## src/rtl/dram_pkg.sv

```systemverilog
// rtl/dram_pkg.sv - shared types, op codes, address fields and timing defaults for dram_cmd_issuer
package dram_pkg;

  typedef enum logic [2:0] {
    CMD_NOP = 3'd0,
    CMD_ACT = 3'd1,
    CMD_RD  = 3'd2,
    CMD_WR  = 3'd3,
    CMD_PRE = 3'd4
  } cmd_type_e;

  typedef logic [2:0] state_t;
  localparam state_t ST_IDLE   = 3'd0;
  localparam state_t ST_DECODE = 3'd1;
  localparam state_t ST_PRE    = 3'd2;
  localparam state_t ST_ACT    = 3'd3;
  localparam state_t ST_COL    = 3'd4;
  localparam state_t ST_DATA   = 3'd5;
  localparam state_t ST_CLOSE  = 3'd6;

  localparam logic [1:0] OP_READ     = 2'd0;
  localparam logic [1:0] OP_WRITE    = 2'd1;
  localparam logic [1:0] OP_FETCH    = 2'd2;
  localparam logic [1:0] OP_READ_ALT = 2'd3;

  localparam int ADDR_W  = 33;
  localparam int BG_LSB  = 6;
  localparam int BG_W    = 2;
  localparam int BA_LSB  = 8;
  localparam int BA_W    = 2;
  localparam int COL_LSB = 10;
  localparam int COL_W   = 8;
  localparam int ROW_LSB = 18;
  localparam int ROW_W   = 15;

  localparam int DEF_T_RCD   = 24;
  localparam int DEF_T_RP    = 24;
  localparam int DEF_T_RAS   = 52;
  localparam int DEF_T_CL    = 24;
  localparam int DEF_T_CWL   = 20;
  localparam int DEF_T_BURST = 4;
  localparam int DEF_CNT_W   = 7;

  function automatic logic is_write(input logic [1:0] op);
    return op == OP_WRITE;
  endfunction

endpackage

```

## src/rtl/dram_bank_table.sv

```systemverilog
// rtl/dram_bank_table.sv - open flag, open row and saturating timer for each of the 16 banks
module dram_bank_table import dram_pkg::*; #(
  parameter int CNT_W = DEF_CNT_W,
  parameter int T_RAS = DEF_T_RAS,
  parameter int T_RP  = DEF_T_RP
) (
  input  logic             clk,
  input  logic             rst,
  input  logic [3:0]       idx,
  input  logic             act_en,
  input  logic             pre_en,
  input  logic [ROW_W-1:0] act_row,
  output logic             bk_open,
  output logic [ROW_W-1:0] bk_row,
  output logic             bk_zero
);

  // Stored as V-1 so a load on cycle C reads zero on cycle C+V.
  localparam logic [CNT_W-1:0] LD_RAS = CNT_W'(T_RAS - 1);
  localparam logic [CNT_W-1:0] LD_RP  = CNT_W'(T_RP - 1);

  logic [15:0]                  open_q, open_d;
  logic [15:0][ROW_W-1:0]       row_q, row_d;
  logic [15:0][CNT_W-1:0]       cnt_q, cnt_d;

  always_comb begin
    open_d = open_q;
    row_d  = row_q;
    for (int i = 0; i < 16; i++) begin
      cnt_d[i] = (cnt_q[i] == '0) ? '0 : cnt_q[i] - CNT_W'(1);
      if (idx == 4'(i)) begin
        if (act_en) begin
          open_d[i] = 1'b1;
          row_d[i]  = act_row;
          cnt_d[i]  = LD_RAS;
        end else if (pre_en) begin
          open_d[i] = 1'b0;
          cnt_d[i]  = LD_RP;
        end
      end
    end
  end

  always_ff @(posedge clk or posedge rst) begin
    if (rst) begin
      open_q <= '0;
      row_q  <= '0;
      cnt_q  <= '0;
    end else begin
      open_q <= open_d;
      row_q  <= row_d;
      cnt_q  <= cnt_d;
    end
  end

  assign bk_open = open_q[idx];
  assign bk_row  = row_q[idx];
  assign bk_zero = (cnt_q[idx] == '0);

endmodule

```

## src/rtl/dram_cmd_issuer.sv

```systemverilog
// rtl/dram_cmd_issuer.sv - DDR4 PRE/ACT/RD/WR sequencer for one queued request at a time
// OPEN_PAGE_EN defined keeps rows open; undefined closes the row (PRE) before completing.
module dram_cmd_issuer import dram_pkg::*; #(
  parameter int T_RCD   = DEF_T_RCD,
  parameter int T_RP    = DEF_T_RP,
  parameter int T_RAS   = DEF_T_RAS,
  parameter int T_CL    = DEF_T_CL,
  parameter int T_CWL   = DEF_T_CWL,
  parameter int T_BURST = DEF_T_BURST,
  parameter int CNT_W   = DEF_CNT_W
) (
  input  logic        clk,
  input  logic        rst,
  input  logic        req_valid,
  output logic        req_ready,
  input  logic [1:0]  req_op,
  input  logic [32:0] req_addr,
  output logic        cmd_valid,
  output logic [2:0]  cmd_type,
  output logic [1:0]  cmd_bg,
  output logic [1:0]  cmd_ba,
  output logic [14:0] cmd_row,
  output logic [7:0]  cmd_col,
  output logic        done_valid,
  output logic [1:0]  done_op
);

  localparam logic [CNT_W-1:0] LD_RCD = CNT_W'(T_RCD - 1);
  localparam logic [CNT_W-1:0] LD_RD  = CNT_W'(T_CL + T_BURST - 1);
  localparam logic [CNT_W-1:0] LD_WR  = CNT_W'(T_CWL + T_BURST - 1);

  state_t             state_q, state_d;
  logic               ready_q, ready_d;
  logic [1:0]         op_q, op_d;
  logic [BG_W-1:0]    bg_q, bg_d;
  logic [BA_W-1:0]    ba_q, ba_d;
  logic [ROW_W-1:0]   row_q, row_d;
  logic [COL_W-1:0]   col_q, col_d;
  logic [CNT_W-1:0]   wait_q, wait_d;
  logic               wait_zero;
  logic               act_en, pre_en;
  logic               bk_open, bk_zero;
  logic [ROW_W-1:0]   bk_row;
  logic               unused_addr;

  assign unused_addr = ^req_addr[BG_LSB-1:0];
  assign wait_zero   = (wait_q == '0);
  assign req_ready   = ready_q;

  dram_bank_table #(.CNT_W(CNT_W), .T_RAS(T_RAS), .T_RP(T_RP)) u_bank_table (
    .clk     (clk),
    .rst     (rst),
    .idx     ({bg_q, ba_q}),
    .act_en  (act_en),
    .pre_en  (pre_en),
    .act_row (row_q),
    .bk_open (bk_open),
    .bk_row  (bk_row),
    .bk_zero (bk_zero)
  );

  always_comb begin
    state_d    = state_q;
    op_d       = op_q;
    bg_d       = bg_q;
    ba_d       = ba_q;
    row_d      = row_q;
    col_d      = col_q;
    wait_d     = wait_zero ? '0 : wait_q - CNT_W'(1);
    act_en     = 1'b0;
    pre_en     = 1'b0;
    cmd_valid  = 1'b0;
    cmd_type   = CMD_NOP;
    cmd_bg     = '0;
    cmd_ba     = '0;
    cmd_row    = '0;
    cmd_col    = '0;
    done_valid = 1'b0;
    done_op    = '0;
    case (state_q)
      ST_IDLE: if (req_valid && ready_q) begin
        op_d    = req_op;
        bg_d    = req_addr[BG_LSB +: BG_W];
        ba_d    = req_addr[BA_LSB +: BA_W];
        row_d   = req_addr[ROW_LSB +: ROW_W];
        col_d   = req_addr[COL_LSB +: COL_W];
        state_d = ST_DECODE;
      end
      ST_DECODE: begin
        if (bk_open && bk_row == row_q) state_d = ST_COL;
        else if (bk_open)               state_d = ST_PRE;
        else                            state_d = ST_ACT;
      end
      ST_PRE: if (wait_zero && bk_zero) begin
        pre_en    = 1'b1;
        cmd_valid = 1'b1;
        cmd_type  = CMD_PRE;
        cmd_bg    = bg_q;
        cmd_ba    = ba_q;
        wait_d    = '0;
        state_d   = ST_ACT;
      end
      ST_ACT: if (wait_zero && bk_zero) begin
        act_en    = 1'b1;
        cmd_valid = 1'b1;
        cmd_type  = CMD_ACT;
        cmd_bg    = bg_q;
        cmd_ba    = ba_q;
        cmd_row   = row_q;
        wait_d    = LD_RCD;
        state_d   = ST_COL;
      end
      ST_COL: if (wait_zero) begin
        cmd_valid = 1'b1;
        cmd_type  = is_write(op_q) ? CMD_WR : CMD_RD;
        cmd_bg    = bg_q;
        cmd_ba    = ba_q;
        cmd_col   = col_q;
        wait_d    = is_write(op_q) ? LD_WR : LD_RD;
        state_d   = ST_DATA;
      end
      ST_DATA: if (wait_zero) begin
`ifdef OPEN_PAGE_EN
        done_valid = 1'b1;
        done_op    = op_q;
        state_d    = ST_IDLE;
`else
        state_d    = ST_CLOSE;
`endif
      end
      ST_CLOSE: if (wait_zero && bk_zero) begin
        pre_en     = 1'b1;
        cmd_valid  = 1'b1;
        cmd_type   = CMD_PRE;
        cmd_bg     = bg_q;
        cmd_ba     = ba_q;
        done_valid = 1'b1;
        done_op    = op_q;
        wait_d     = '0;
        state_d    = ST_IDLE;
      end
      default: state_d = ST_IDLE;
    endcase
  end

  // Ready is a flop so it stays low while reset is held, then tracks IDLE.
  assign ready_d = (state_d == ST_IDLE);

  always_ff @(posedge clk or posedge rst) begin
    if (rst) begin
      state_q <= ST_IDLE;
      ready_q <= 1'b0;
      op_q    <= '0;
      bg_q    <= '0;
      ba_q    <= '0;
      row_q   <= '0;
      col_q   <= '0;
      wait_q  <= '0;
    end else begin
      state_q <= state_d;
      ready_q <= ready_d;
      op_q    <= op_d;
      bg_q    <= bg_d;
      ba_q    <= ba_d;
      row_q   <= row_d;
      col_q   <= col_d;
      wait_q  <= wait_d;
    end
  end

endmodule

```

## config.mk

```make
export PLATFORM = asap7
export DESIGN_NAME = dram_cmd_issuer
export DESIGN_NICKNAME = d
export VERILOG_FILES = /design/src/rtl/dram_pkg.sv /design/src/rtl/dram_bank_table.sv /design/src/rtl/dram_cmd_issuer.sv
export SDC_FILE = /design/constraint.sdc
export NUM_CORES = 1
export LEC_CHECK = 0
export ABC_AREA = 1
export BUFFER_PORTS_ARGS = -buffer_cell BUFx2_ASAP7_75t_R
export CORE_UTILIZATION = 45
export CORNER = WC
export DETAILED_ROUTE_END_ITERATION = 8
export PLACE_DENSITY = 0.65
export REMOVE_ABC_BUFFERS = 1
export SLEW_MARGIN = 25
export SYNTH_ARGS = -nofsm -noshare
export SYNTH_HDL_FRONTEND = slang
export SYNTH_SLANG_ARGS = --single-unit
```

## constraint.sdc

```tcl
# times in ps, capacitances in fF
create_clock -name clk -period 2360 [get_ports clk]
set_input_delay 472 -clock clk [delete_from_list [all_inputs] [get_ports clk]]
set_output_delay 472 -clock clk [all_outputs]
set_load 5 [all_outputs]
```

==> metrics <==
Final Cycle Share 0.674; Synthesis Warnings 1; CTS Sinks a little over 400; CTS Root Buffer Type BUFx8; predominant post-synthesis flop cell DFFASRHQNx1; status completed; row count 102; Hold Path Depth 1; crit-path max FO 22; Pins Over Slew Limit 0; Fmax roughly 630 MHz; Top Ports between 70 and 80; syn avg cell area between 0.1 and 0.15 um2; endpoints failing hold 0; DR vias/cell between 7 and 8; largest net degree at the start of global routing 86; final wirelength approximately 7400 um; PD cells 591 nW/um2; layout cell share with drive strength beyond 1 0.153; Tot GR Track Use 0.0998; final cell count without fillers about 3,200; most common cell after layout, fill and taps aside NOR2x1; Setup crit end kind primary output; Setup Crit Path Kind flip-flop to primary output; nets between 2,000 and 3,000; setup tns final 0 ps; Syn Inst Count about 2,500; Worst Path Arrival about 1100 ps; Final Wtd Congestion 0.571; largest family of logic cells by synthesized area simple AND/OR/NAND/NOR gates; post-synthesis adder-cell area fraction 0; Area Growth Syn to Fin 10.6%; Post-CTS Setup Inserts 0; Post-CTS Resized 0; RSZ-0062 raised after global routing no; CTS Hold Bufs 0; CTS tree done; Detail Route Antenna Nets 0; Final min period about 1600 ps; H-tree depth 1; register bit count reported by yosys just over 400; most frequent cells in the layout NOR2x1, DFFASRHQNx1, TIEHIx1, AO21x1, INVx1; WP data required about 1900 ps; die area approximately 880 um2; grt ovf 0; Netlist cell types 37; worst vdd ir about 0.00062 V; xor/xnor cell area share of the yosys netlist 0.00790; worst hold-check path type flip-flop to flip-flop; Placed Cells 3,168; core box area between 700 and 800 um2; DRC viols 0; worst slew pin tran 236 ps; register area share after synthesis 0.448; leakage between 4000 and 5000 nW; ys async rst share 1.00; Initial Util 0.453; ant diodes 0; final setup violation count 0; IO Port Bufs 66; Clk Latency, worst-skew pair roughly 140 ps; wire length per cell ~2.3 um; Die Width 29.7 um; Die Ht roughly 30 um; CP startpoint kind flip-flop; Iteration-0 DRC Markers approximately 440; Mapped Area 345 um2; Slew headroom 0.262; Pre-antenna DRT Iters 4; Detailed Place HPWL between 5000 and 6000 um; clock buffer count from CTS 25; first-pass GRT wire length between 10,000 and 15,000 um; clock skew about 18 ps; clock-pin slew on the worst setup and hold paths approximately 24 ps; post-synthesis simple-gate area fraction 0.266; vias in the first global route about 21,000; Worst R2R Path Depth 20; CTS max path bufs 3; via count about 23,000; area fraction in compound gates after synthesis 0.210; Max Cap Viol 0; final total power about 0.23 mW
## report_power, final
part           leakage [nW]  total, mW  switching [mW]  internal (mW)
Sequential              794     0.0933               0         0.0925
Combinational          3610     0.0119         0.00710        0.00121
Clock                   202      0.120          0.0573         0.0629
Total                  4610      0.226          0.0644          0.157
## Yosys cell counts (12+ instances only)
cell type	count	area (um2)
NOR2x1	572	50.0
DFFASRHQNx1	408	155
AO21x1	264	23.1
INVx1	229	10.0
NAND2x1	224	19.6
OAI21x1	161	18.8
AOI21x1	116	13.5
AO21x2	84	8.57
BUFx2	72	5.25
OR2x2	70	6.12
AND2x2	58	5.07
AND3x1	41	3.59
BUFx3	39	3.41
OAI22x1	25	3.65
OA21x2	17	1.74
XOR2x2	16	2.57
AOI22x1	15	2.19
OR3x1	14	1.22
BUFx6f	12	1.75
NOR2x2	12	1.75
## worst max-delay path: stages (launching register included)
cell and delay, ps:
DFFASRHQNx1 143, INVx2 33, NAND2x1 17, BUFx2 69, INVx1 90, BUFx2 103, OAI21x1 44, AND2x2 44
NAND2x1 18, NOR2x1 29, NAND2x2 27, NOR2x2 27, NAND2x2 95, BUFx3 116, NOR2x1 37, BUFx2 50
## kinds of logic (layout without fill, tap and decap cells)
family | count (synthesis) | count (layout)
buf+inv | 378 | 418
xor+xnor | 17 | 17
simple gates | 1020 | 1020
other cells | 1 | 408
flops | 408 | 408
compound gates | 689 | 689
## final timing paths
kind	from	end	slack [ps]
setup / recovery	bg_q[1]$_DFFE_PP0P_	cmd_row[14]	770
hold / removal	u_bank_table.cnt_q[41]$_DFF_PP0_	u_bank_table.cnt_q[41]$_DFF_PP0_	87
setup reg to reg	bg_q[1]$_DFFE_PP0P_	u_bank_table.row_q[163]$_DFFE_PP0P_	1133
hold reg to reg	u_bank_table.cnt_q[41]$_DFF_PP0_	u_bank_table.cnt_q[41]$_DFF_PP0_	87
max in group asynchronous	rst	u_bank_table.cnt_q[67]$_DFF_PP0_	1614
min in group asynchronous	rst	bg_q[0]$_DFFE_PP0P_	345
## final cells by class
cell class	count	area, um2
Inverter	236	10.6
Timing Repair Buffer	138	14.3
Sequential cell	408	155
Tap cell	256	7.46
Multi-Input combinational cell	1726	167
Tie cell	408	17.8
Clock inverter	10	0.846
Fill cell	3894	380
Clock buffer	34	8.84
## routing by layer
layer	GRT usage	up-vias	wire length, um
M7	0	-	0
M6	0	0	2
M5	0.0110	2	109
M4	0.0146	89	658
M3	0.217	1143	3830
M2	0.242	13100	2760
M1	-	8445	-
## registers in the layout, indices dropped and copies added (netlist names)
signal / count
row_q: 15
col_q: 8
u_bank_table.row_q: 240
u_bank_table.open_q: 16
u_bank_table.cnt_q: 112
bg_q: 2
wait_q: 7
ba_q: 2
op_q: 2
state_q: 3
req_ready: 1
## through the flow
| stage | worst slack, ps | utilization | hold WS (ps) | cell area (um2) |
|---|---|---|---|---|
| floorplan | -820 | - | 83.2 | 350 |
| global placement | 922 | 0.481 | 85.6 | 366 |
| detailed placement | 917 | 0.487 | 86.4 | 371 |
| CTS | 758 | 0.500 | 86.1 | 381 |
| global route | 721 | 0.501 | 88.4 | 382 |
| finish | 770 | 0.501 | 86.8 | 382 |
(Power assumes the default switching activity.)
